### src/rtl/key_evt_pkg.sv
// key_evt_pkg: shared state encoding and ms-to-cycle conversion for key_event_decoder
package key_evt_pkg;
  typedef enum logic [2:0] {IDLE, PRESS1, WAIT2, PRESS2, LONG_HOLD} state_t;
  function automatic int ms_to_cyc(input int clk_freq, input int ms);
    return clk_freq / 1000 * ms;
  endfunction
endpackage

### src/rtl/key_event_decoder.sv
// key_event_decoder: classifies debounced key gestures into short/long/double-click pulses
//   sys_clk, sys_rst_n (async, active-low)
//   key_flag  : one-cycle strobe, key_value just changed
//   key_value : debounced level, 0 = pressed
//   short_press, long_press, double_click, key_repeat : registered one-cycle pulses
//   key_busy  : FSM not in IDLE
//   Optional auto-repeat while held after a long press: define KEY_REPEAT_EN
module key_event_decoder
  import key_evt_pkg::*;
#(
  parameter int CLK_FREQ  = 50_000_000,
  parameter int LONG_MS   = 1000,
  parameter int DBL_MS    = 300,
  parameter int REPEAT_MS = 200
) (
  input  logic sys_clk,
  input  logic sys_rst_n,
  input  logic key_flag,
  input  logic key_value,
  output logic short_press,
  output logic long_press,
  output logic double_click,
  output logic key_repeat,
  output logic key_busy
);
  localparam int LONG_CYC = ms_to_cyc(CLK_FREQ, LONG_MS);
  localparam int DBL_CYC  = ms_to_cyc(CLK_FREQ, DBL_MS);
  localparam int REP_CYC  = ms_to_cyc(CLK_FREQ, REPEAT_MS);
  localparam int MAX_LD   = LONG_CYC > DBL_CYC ? LONG_CYC : DBL_CYC;
  localparam int MAX_CYC  = MAX_LD > REP_CYC ? MAX_LD : REP_CYC;
  localparam int CW       = $clog2(MAX_CYC + 1);
  localparam logic [CW-1:0] LONG_T = CW'(LONG_CYC - 1);
  localparam logic [CW-1:0] DBL_T  = CW'(DBL_CYC - 1);
  if (LONG_CYC < 2 || DBL_CYC < 2 || REP_CYC < 2) begin : g_cfg_err
    $error("key_event_decoder: derived cycle counts must be >= 2");
  end
  state_t state, state_n;
  logic [CW-1:0] cnt, cnt_n;
  logic press, release_ev, timed, reload;
  logic short_n, long_n, dbl_n, rep_n;
  assign press      = key_flag & ~key_value;
  assign release_ev = key_flag & key_value;
  assign key_busy   = state != IDLE;
  always_ff @(posedge sys_clk or negedge sys_rst_n)
    if (!sys_rst_n) begin
      state        <= IDLE;
      cnt          <= '0;
      short_press  <= 1'b0;
      long_press   <= 1'b0;
      double_click <= 1'b0;
      key_repeat   <= 1'b0;
    end else begin
      state        <= state_n;
      cnt          <= cnt_n;
      short_press  <= short_n;
      long_press   <= long_n;
      double_click <= dbl_n;
      key_repeat   <= rep_n;
    end
  // Key events are tested before terminal counts, so an edge on the terminal cycle wins.
  always_comb begin
    state_n = state;
    case (state)
      IDLE:      state_n = press ? PRESS1 : IDLE;
      PRESS1:    state_n = release_ev ? WAIT2 : cnt == LONG_T ? LONG_HOLD : PRESS1;
      WAIT2:     state_n = press ? PRESS2 : cnt == DBL_T ? IDLE : WAIT2;
      PRESS2:    state_n = release_ev ? IDLE : cnt == LONG_T ? LONG_HOLD : PRESS2;
      LONG_HOLD: state_n = release_ev ? IDLE : LONG_HOLD;
      default:   state_n = IDLE;
    endcase
  end
`ifdef KEY_REPEAT_EN
  localparam logic [CW-1:0] REP_T = CW'(REP_CYC - 1);
  assign timed  = state != IDLE;
  assign reload = state == LONG_HOLD && cnt == REP_T;
  assign rep_n  = state == LONG_HOLD && !release_ev && cnt == REP_T;
`else
  assign timed  = state == PRESS1 || state == WAIT2 || state == PRESS2;
  assign reload = 1'b0;
  assign rep_n  = 1'b0;
`endif
  always_comb begin
    cnt_n   = (state_n != state || reload) ? '0 : timed ? cnt + CW'(1) : cnt;
    short_n = state == WAIT2 && !press && cnt == DBL_T;
    long_n  = (state == PRESS1 || state == PRESS2) && !release_ev && cnt == LONG_T;
    dbl_n   = state == PRESS2 && release_ev;
  end
endmodule

### config.mk
export PLATFORM = asap7
export DESIGN_NAME = key_event_decoder
export DESIGN_NICKNAME = d
export VERILOG_FILES = /design/src/rtl/key_evt_pkg.sv /design/src/rtl/key_event_decoder.sv
export SDC_FILE = /design/constraint.sdc
export NUM_CORES = 1
export LEC_CHECK = 0
export BUFFER_PORTS_ARGS = -buffer_cell BUFx2_ASAP7_75t_R
export CAP_MARGIN = 15
export CORE_UTILIZATION = 65
export CORNER = TC
export CTS_CLUSTER_DIAMETER = 15
export DETAILED_ROUTE_END_ITERATION = 8
export PLACE_DENSITY = 0.86
export SLEW_MARGIN = 30
export SYNTH_ARGS = -nofsm -noshare
export SYNTH_HDL_FRONTEND = slang
export SYNTH_SLANG_ARGS = --single-unit
### constraint.sdc
# times in ps, capacitances in fF
create_clock -name sys_clk -period 1050 [get_ports sys_clk]
set_input_delay 210 -clock sys_clk [delete_from_list [all_inputs] [get_ports sys_clk]]
set_output_delay 210 -clock sys_clk [all_outputs]
set_load 1 [all_outputs]
# ---- Yosys cells after proc, flatten, opt, wreduce, memory -nomap -nowiden
# Cells that the tools add are included.
dict set report totals {
  input_bits 4
  wordCells 40
  register_bits 32
}
dict set report classes {
  n_bitwise 3
  eq_ne 7
  n_mux 11
  add_sub_neg 1
  n_reduce_logical 13
}
# operator count
set op_table {}
lappend op_table {{26-bit 2-to-1 mux} 2}
lappend op_table {{26-bit by 1-bit adder with 26-bit output, second input constant} 1}
lappend op_table {{26-bit by 24-bit equality test with 1-bit output, second input constant} 1}
lappend op_table {{26-bit equality test, second input constant} 1}
lappend op_table {{3-bit 2-to-1 mux} 5}
lappend op_table {{3-bit one-hot mux with 5 select lines} 1}
lappend op_table {{3-bit by 2-bit equality test with 1-bit output, second input constant} 2}
lappend op_table {{1-bit logical AND} 5}
lappend op_table {{2-bit 2-to-1 mux} 2}
lappend op_table {{3-bit by 1-bit equality test with 1-bit output, second input constant} 1}
lappend op_table {{3-bit equality test, second input constant} 1}
lappend op_table {{3-bit logical NOT} 1}
lappend op_table {{1-bit logical OR} 3}
lappend op_table {{3-bit inequality test} 1}
lappend op_table {{3-bit nonzero test} 1}
lappend op_table {{1-bit bitwise AND} 2}
lappend op_table {{1-bit logical NOT} 2}
lappend op_table {{2-bit nonzero test} 1}
lappend op_table {{1-bit 2-to-1 mux} 1}
lappend op_table {{1-bit inverter} 1}

# ---- Depth between registers and ports, before layout
# Gate-level depths: netlist of the first run.
dict set report depth {
  ltp_word 6
  mapped_depth 7
}

# ---- Worst setup path after synthesis of the first run
# No wires, ideal clock.
dict set report synth_timing {
  path_kind {in2reg}
  startpoint {input key_flag}
  endpoint {register cnt[7]}
  path_slack_ps 671.3
  n_path_buf 1
  arrival_time_ps 356.0
  setup_time_ps 22.7
  cell_stages 7
  cell_sequence {INVx1 > OAI21x1 > OR4x1 > OA21x2 > AO211x2 > BUFx2 > AND4x1}
}
dict set report synth_via {
  elab_chain_len 5
}
# item line
set synth_rtl {}
lappend synth_rtl {{start: declaration} key_event_decoder.sv:18} ;# input logic key_flag,
lappend synth_rtl {{1-bit bitwise AND, on equally long branches} {key_event_decoder.sv:42, key_event_decoder.sv:41}}
lappend synth_rtl {{3-bit 2-to-1 mux, or another cell as far along} key_event_decoder.sv:67} ;# PRESS2: state_n = release_ev ? IDLE : cnt == LONG_T ? LONG_HOLD : PRESS2;
lappend synth_rtl {{3-bit one-hot mux with 5 select lines *} key_event_decoder.sv:63} ;# case (state)
lappend synth_rtl {{3-bit inequality test *} key_event_decoder.sv:83} ;# cnt_n = (state_n != state || reload) ? '0 : timed ? cnt + CW'(1) : cnt;
lappend synth_rtl {{26-bit 2-to-1 mux or 2-bit nonzero test (tied branches)} --}
lappend synth_rtl {{end signal: assignment} key_event_decoder.sv:54} ;# cnt <= cnt_n;
lappend synth_rtl {{end: declaration} key_event_decoder.sv:38} ;# logic [CW-1:0] cnt, cnt_n;
# Mark *: on every way between the ends. The rest lies on a longest branch, timed or not.
# A chain may end at the register's enable or synchronous reset.

# ---- Worst setup path in the final report of the first run
dict set report layout_timing {
  startpoint {register cnt[2]}
  endpoint {register cnt[23]}
}
dict set report layout_via {
  elab_chain_len 6
}
# item line
set layout_rtl {}
lappend layout_rtl {{26-bit equality test or 26-bit by 24-bit equality test with 1-bit output (tied branches)} {key_event_decoder.sv:65, key_event_decoder.sv:67, key_event_decoder.sv:66}}
lappend layout_rtl {{3-bit 2-to-1 mux, or another cell as far along (2 in a row)} key_event_decoder.sv:67}
lappend layout_rtl {{3-bit one-hot mux with 5 select lines} key_event_decoder.sv:63}
lappend layout_rtl {{3-bit inequality test} key_event_decoder.sv:83}
lappend layout_rtl {{26-bit 2-to-1 mux or 2-bit nonzero test (tied branches)} --}
# Parallel ways exist; a longest one is shown, timed or not. The select of a mux whose other input is x is not followed.

==> metrics.cfg, run 1 <==
[global_route]
track_usage=0.0819
grt_max_degree=33
overflow=0
grt_pass1_vias=1585
grt_pass1_wl_um=694

[yosys]
yosysTopAreaCell=DFFASRHQNx1
avgSynthCellArea_um2=0.147
ys_seq_area_frac=0.479
synth_compound_area_frac=0.0679
syn_area_um2=25.3
synth-xor-area-share=0.0697
netlist_top_cells_area=DFFASRHQNx1, AND3x1, XOR2x2
synthArstFlopShare=1.00
yosys_most_used_dff=DFFASRHQNx1
ys_seq_elements=32
yosys.area_share.adder=0
ys_types=23
yosys.area_share.simple=0.337
synth_comb_area_leader=simple AND/OR/NAND/NOR gates
yosysWarnings=1
netlist_instances=172
synth_top_area_frac=0.479

[detailed_routing]
drt_iter0_markers=29
wl_m3_um=226
wire_per_inst_um=1.63
dr.pass1.iters=4
drt-m2-wl_um=148
antenna_left=0
dr_wl_m4_um=33
num_vias=1670
via_per_inst=6.50
wl_um=418
drc=0

[final_layout]
areaGrowthSynthToFinish_pct=13.8
drive_gt1_frac=0.239
final_cell_mix=DFFASRHQNx1, TIEHIx1, AND3x1, INVx1, OR3x1
final_nets=216
stdcell_area_um2=28.8
diodes=0

[cts]
h-tree-depth=2
ctsHoldBuffers=0
cts_root_buf=BUFx2
cts.repair.resized=0
clockBufferDepth=2
clk_pin_slew_worst_paths_ps=32
clock_sinks=32
cts_setup_buffers=0
cts_tree=built
clk_latency_ps=52
cts_made_buffers=5

[min_path]
hold_path.class=flip-flop to flip-flop
hold_depth=2
hold_start=cnt[1]
min_to=cnt[1]

[job]
cap_violations=0

[setup_path]
critical_path.endpoint_type=flip-flop
r2r_end=cnt[23]
reg2regPathDepth=6
rrSetupSlack_ps=644
crit_path_max_fanout=11
path_class=flip-flop to flip-flop
r2r-start=cnt[2]
arrival_ps=441
startpoint_type=flip-flop
worst_ep_required_time_ps=1085

[power]
p_per_area_nw_per_um2=2280
ir_drop_v=0.000783
leakage_nw=19.3

[status]
status=completed

[sta]
fin_crit_ps=406
slew_headroom=0.562
rsz0062_at_grt=no
drv_slew=0
worst_pin_slew_ps=140
hold_violations=0
clock_skew_ps=4.37
min_period_over_period=0.387
fin_tns_setup_ps=0
timing.fmax_mhz=2460
holdWs_ps=73.2
setup_violations=0

[die]
die_area_um2=67.9
die_w_um=8.24
core_um2=36.9
start_util=0.687
placementRows=22
die_h_um=8.24
io_pins=9

[place]
place.gp.congestion=0.513
place_area_um2=28.1
port_buffers=7
dp_hpwl_um=303

[cell type report]
class                   count  area, um2
inverters                  16      0.700
well taps                  44       1.28
clock buffers               6      0.569
clock inverters             2      0.160
flip-flops and latches     32       12.1
tie cells                  33       1.44
repair buffers              7      0.510
fillers                   187       8.06
multi-input cells         117       12.0
[worst max path at each step]
stage / from / depth (start not counted) / endpoint / slack [ps]
3_3_place_gp: key_value / 5 / cnt[3] / 642
6_report: cnt[2] / 6 / cnt[23] / 644
2_1_floorplan: key_flag / 7 / cnt[7] / 671
3_5_place_dp: key_value / 5 / cnt[21] / 638
5_1_grt: cnt[2] / 6 / cnt[23] / 634
4_1_cts: cnt[2] / 6 / cnt[23] / 643
[Yosys cell counts (5+ instances only)]
cell type / n
INVx1: 16
OR2x2: 9
XOR2x2: 8
OR5x1: 5
OAI21x1: 7
DFFASRHQNx1: 32
AND4x1: 6
AND3x1: 22
OR4x1: 10
NAND2x1: 13
AND2x2: 7
OR3x1: 14
[flip-flops by register name, summed over array words and instances (netlist names)]
register      cells
cnt              26
state             3
long_press        1
double_click      1
short_press       1
[report_power, final]
part            total, W  internal [W]  switching (W)
registers      0.0000286     0.0000256     0.00000290
logic          0.0000146    0.00000678     0.00000780
clock network  0.0000226    0.00000965      0.0000129
[per-stage QoR]
step | setup slack, ps | utilization | std cells | total power (W)
finish | 644 | 0.781 | 257 | 0.0000657
global placement | 642 | 0.762 | 249 | 0.0000435
global route | 634 | 0.781 | 257 | 0.0000680
CTS | 643 | 0.781 | 257 | 0.0000658
detailed placement | 638 | 0.762 | 249 | 0.0000437
floorplan | 671 | - | 203 | 0.0000414
[per-layer routing]
metal / GRT usage / part of all wire / vias to the layer above
M1: - / - / 639
M2: 0.172 / 0.35 / 933
M3: 0.172 / 0.54 / 85
M4: 0.0301 / 0.079 / 13
M5: 0.0258 / 0.022 / 0
M6: 0 / 0 / 0
M7: 0 / 0 / -
[worst max-delay path, cell delays in order (launching register included)]
cell and delay [ps]:
DFFASRHQNx1 76, OR4x1 59, OR5x1 69, OR4x1 74
OR4x1 48, XOR2x2 35, AND3x1 24
[cell families (layout without fill, tap and decap cells)]
group / Yosys count / after routing
xor gates and xnor gates: 11 / 11
AOI/OAI and AO/OA: 14 / 14
and+or+nand+nor: 92 / 92
other: 2 / 33
DFF: 32 / 32
buffers and inverters: 21 / 31
Note: power is estimated with default switching activity, not from simulation.
==> run 2: changes to the inputs <==
Settings changed: CORE_UTILIZATION 65 to 60, PLACE_DENSITY 0.86 to 0.8.
Clock period 1050 ps to 400 ps, I/O delays scaled along.
==> run 2 against run 1 <==
Net effect: wire length down 0.72%; highest routed layer unchanged; clock power up 150%; critical endpoint unchanged; largest cell class unchanged; via count rose by 3.1%; critical path depth stayed put; sequential power grew to 2.6 times the previous value.
==> metrics.cfg, run 2 (synthesis results as in run 1) <==
[final_layout]
fin_util=0.744
instances_no_fill=268
regMostFlops=cnt
final_cell_mix=DFFASRHQNx1, TIEHIx1, AND3x1, INVx1
final_nets=225
fill_cells=191
diodes=0
stdcell_area_um2=29.7
largest_reg_flops=26
reg.largest.list=cnt: 26 flops, state: 3 flops
drive_gt1_frac=0.270
areaGrowthSynthToFinish_pct=17.2

[sta]
fin_crit_ps=385
clock_skew_ps=4.72
fin_ws_ps=15.1
timing.fmax_mhz=2600
setup_violations=0
rsz0062_at_grt=no
worst_pin_slew_ps=135
min_period_over_period=0.962
hold_violations=0
drv_slew=0
fin_tns_setup_ps=0
slew_headroom=0.579

[global_route]
grt_pass1_wl_um=725
overflow=0
grt_pass1_vias=1605
track_usage=0.0814
grt_max_degree=33

[setup_path]
startpoint_type=flip-flop
crit_path_cell_trace=OR4x1 > OR5x1 > OR4x1 > OR4x1 > XOR2x2 > AND3x1
path_class=flip-flop to flip-flop
path_buf_inv=0
reg2regPathDepth=6
arrival_ps=418
crit_path_max_fanout=11
crit_path_max_incr_delay_ps=75
slowest_stage=DFFASRHQNx1
critical_path.endpoint_type=flip-flop
critical_path.top_delay_family=simple AND/OR/NAND/NOR gates
worst-path-stages=6
worst_ep_required_time_ps=433
cpMostUsedCell=OR4x1

[die]
io_pins=9
die_h_um=8.50
placementRows=23
core_um2=39.9
start_util=0.635
die_w_um=8.50
die_area_um2=72.2

[detailed_routing]
drc=0
drt_iter0_markers=26
antenna_left=0
wl_um=415
dr.pass1.iters=3
num_vias=1722
via_per_inst=6.43
wire_per_inst_um=1.55

[cts]
cts_tree=built
clk_pin_slew_worst_paths_ps=28
clock_sinks=32
cts_root_buf=BUFx2
clk_latency_ps=51
h-tree-depth=2
cts.repair.resized=0
clockBufferDepth=2
ctsHoldBuffers=0
cts_setup_buffers=0
cts_made_buffers=5

[job]
cap_violations=0

[place]
placed_cells=260
port_buffers=7
place.gp.congestion=0.491
place_area_um2=29.0
preCtsSetupSlack_ps=22.2
dp_hpwl_um=319

[power]
leakage_nw=21.1
ir_drop_v=0.00213
p_per_area_nw_per_um2=5730

[min_path]
hold_path.class=primary input to async pin

[status]
status=completed

[run 2: per-layer routing]
| metal | wire length (um) | track usage | share of wire |
|---|---|---|---|
| M3 | 220 | 0.172 | 0.53 |
| M4 | 40 | 0.0256 | 0.096 |
| M7 | 0 | 0 | 0 |
| M5 | 7 | 0.0200 | 0.017 |
| M6 | 0 | 0 | 0 |
| M2 | 147 | 0.179 | 0.35 |
[run 2: metrics by stage]
| stage | total power, W | hold WS (ps) |
|---|---|---|
| 5_1_grt | 0.000176 | 50.9 |
| 6_report | 0.000170 | 48.2 |
| 3_5_place_dp | 0.000116 | 74.7 |
| 2_1_floorplan | 0.000109 | 58.8 |
| 4_1_cts | 0.000171 | 50.3 |
| 3_3_place_gp | 0.000115 | 73.4 |
[run 2: cell type report]
class | instances | area, um2 | area share
multi-input cells | 117 | 12.0 | 0.405
inverters | 16 | 0.700 | 0.0236
flip-flops and latches | 32 | 12.1 | 0.409
well taps | 46 | 1.34 | 0.0452
clock buffers | 8 | 0.685 | 0.0231
tie cells | 33 | 1.44 | 0.0486
repair buffers | 16 | 1.36 | 0.0457
[run 2: final timing paths]
| path | startpoint | endpoint | slack, ps |
|---|---|---|---|
| worst max-delay path | cnt[2] | cnt[23] | 15 |
| worst min-delay path | sys_rst_n | short_press | 48 |
| worst max register to register | cnt[2] | cnt[23] | 15 |
| worst min register to register | cnt[0] | cnt[0] | 74 |
| max in group asynchronous | sys_rst_n | cnt[16] | 321 |
| min in group sys_clk | key_flag | state[2] | 62 |
[run 2: power breakdown]
group	leakage, nW	internal, W	switching, W	total, W
Sequential	4.66	0.0000674	0.00000715	0.0000746
Clock	0.716	0.0000258	0.0000298	0.0000557
Combinational	15.7	0.0000187	0.0000213	0.0000400
Total	21.1	0.000112	0.0000582	0.000170
==> run 3: changes to the inputs <==
Settings changed: ABC_AREA set to 1, CORE_UTILIZATION 60 to 62, GPL_ROUTABILITY_DRIVEN set to 1, PLACE_DENSITY 0.8 to 0.82, SKIP_CTS_REPAIR_TIMING set to 1.
==> run 3 against run 2 <==
Net effect: maximum frequency is 20% higher; via count is 4.0% higher; combinational power is 60% higher; synthesized area is 25% higher; synthesized cell count is 24% higher; non-clock buffer count is 7 lower; critical path depth is 3 higher.
==> metrics.cfg, run 3 <==
[die]
placementRows=26
die_h_um=9.15
die_w_um=9.15
start_util=0.639
io_pins=9
core_um2=49.7
die_area_um2=83.7

[final_layout]
final_nets=259
multiInputGateArea_um2=17.1
regMostFlops=cnt
final_cell_mix=DFFASRHQNx1, TIEHIx1, INVx1, NOR2x2
largest_reg_flops=26
diodes=0
instances_no_fill=308
fill_cells=274
fin_util=0.704
areaGrowthSynthToFinish_pct=10.3
reg.largest.list=cnt: 26 flops, state: 3 flops
drive_gt1_frac=0.270
seq_area_um2=12.1

[detailed_routing]
drt-m2-wl_um=164
wire_per_inst_um=1.40
dr_wl_m4_um=20
via_per_inst=5.81
wl_m3_um=235
wl_um=431
drt_iter0_markers=31
antenna_left=0
drc=0
dr.pass1.iters=3
num_vias=1791

[setup_path]
rrSetupSlack_ps=79
slowest_stage=DFFASRHQNx1
arrival_ps=351
critical_path.endpoint_type=flip-flop
r2r_end=cnt[13]
worst_ep_required_time_ps=430
reg2regPathDepth=9
crit_path_max_incr_delay_ps=84
crit_path_cell_trace=NOR2x2 > NAND2x2 > NOR2x2 > NAND2x2 > OAI21x1 > AOI21x1 > OAI21x1 > BUFx3 > NOR3x1
critPathLaunch=cnt[0]
startpoint_type=flip-flop
path_class=flip-flop to flip-flop
r2r-start=cnt[0]
crit_path_max_fanout=15

[sta]
clock_skew_ps=4.92
slew_headroom=0.564
fin_ws_ps=79.0
hold_violations=0
fin_tns_setup_ps=0
worst_pin_slew_ps=139
setup_violations=0
min_period_over_period=0.803
rsz0062_at_grt=no
holdWs_ps=48.8
drv_slew=0
fin_crit_ps=321
timing.fmax_mhz=3110

[yosys]
synth_top_area_frac=0.383
synth_most_common_cell=DFFASRHQNx1
netlist_top_cells_area=DFFASRHQNx1, NOR2x2, NAND2x1
yosysWarnings=1
ys_types=30
syn_area_um2=31.7
yosys_most_used_dff=DFFASRHQNx1
synthArstFlopShare=1.00
ys_seq_area_frac=0.383
netlist_instances=214
yosys-top-cells-count=DFFASRHQNx1, INVx1, NOR2x2
yosysTopAreaCell=DFFASRHQNx1
ys_seq_elements=32
avgSynthCellArea_um2=0.148

[cts]
clock_sinks=32
clockBufferDepth=2
clk_pin_slew_worst_paths_ps=29
cts_tree=built
h-tree-depth=2
cts_made_buffers=5
cts_root_buf=BUFx2
clk_latency_ps=51

[global_route]
grt_max_degree=33
grt_pass1_wl_um=764
track_usage=0.0701
overflow=0
grt_pass1_vias=1722

[place]
place.gp.congestion=0.536
port_buffers=7
preCtsSetupSlack_ps=79.8
dp_hpwl_um=338
placed_cells=300

[power]
ir_drop_v=0.00145
leakage_nw=22.7
p_per_area_nw_per_um2=5510

[job]
cap_violations=0

[status]
status=completed

[min_path]
hold_path.class=primary input to async pin

run 3: changes by cell type after synthesis, moves of 12 or more:
cell	delta
NOR2x1	+16
INVx1	+15
NOR2x2	+22
OR3x1	-12
AND3x1	-17
run 3: cell type report:
type,instances,area share
clock buffer,8,0.0196
tap,52,0.0434
multi-input combinational,142,0.489
timing repair buffer,9,0.0196
tie,33,0.0413
inverter,32,0.0404
sequential,32,0.347
run 3: critical path: cells and delay by family (launching register included):
| kind | cells | cell delay (ps) |
|---|---|---|
| and+or+nand+nor | 5 | 104 |
| DFF | 1 | 84 |
| AOI/OAI and AO/OA | 3 | 52 |
| buffers and inverters | 1 | 51 |
run 3: worst max-delay path by stage:
stage / slack (ps) / end / cells after the start
global placement: 84 / cnt[13] / 9
detailed placement: 80 / cnt[25] / 9
floorplan: 93 / cnt[22] / 9
CTS: 78 / cnt[13] / 9
finish: 79 / cnt[13] / 9
global route: 62 / cnt[25] / 9
run 3: power by group:
group	leakage, nW	total [W]	internal, W	switching [W]
Clock	0.716	0.0000571	0.0000259	0.0000312
Combinational	17.4	0.0000638	0.0000199	0.0000439
Sequential	4.57	0.0000719	0.0000626	0.00000930
run 3: logic make-up (layout without fill, tap and decap cells):
group / after synthesis / after routing / synth area share
and+or+nand+nor: 103 / 103 / 0.391
buffers and inverters: 38 / 49 / 0.0754
DFF: 32 / 32 / 0.383
AOI/OAI and AO/OA: 28 / 28 / 0.0929
xor gates and xnor gates: 11 / 11 / 0.0556
other: 2 / 33 / 0.00276
run 3: through the flow:
| step | power [W] | cell area (um2) |
|---|---|---|
| floorplan | 0.000137 | 33.1 |
| global placement | 0.000137 | 34.3 |
| detailed placement | 0.000138 | 34.3 |
| CTS | 0.000194 | 35.0 |
| global route | 0.000199 | 35.0 |
| finish | 0.000193 | 35.0 |
run 3: routing by layer:
metal / GRT usage / part of all wire
M7: 0 / 0
M6: 0 / 0
M5: 0.0210 / 0.023
M4: 0.0187 / 0.046
M3: 0.146 / 0.55
M2: 0.154 / 0.38
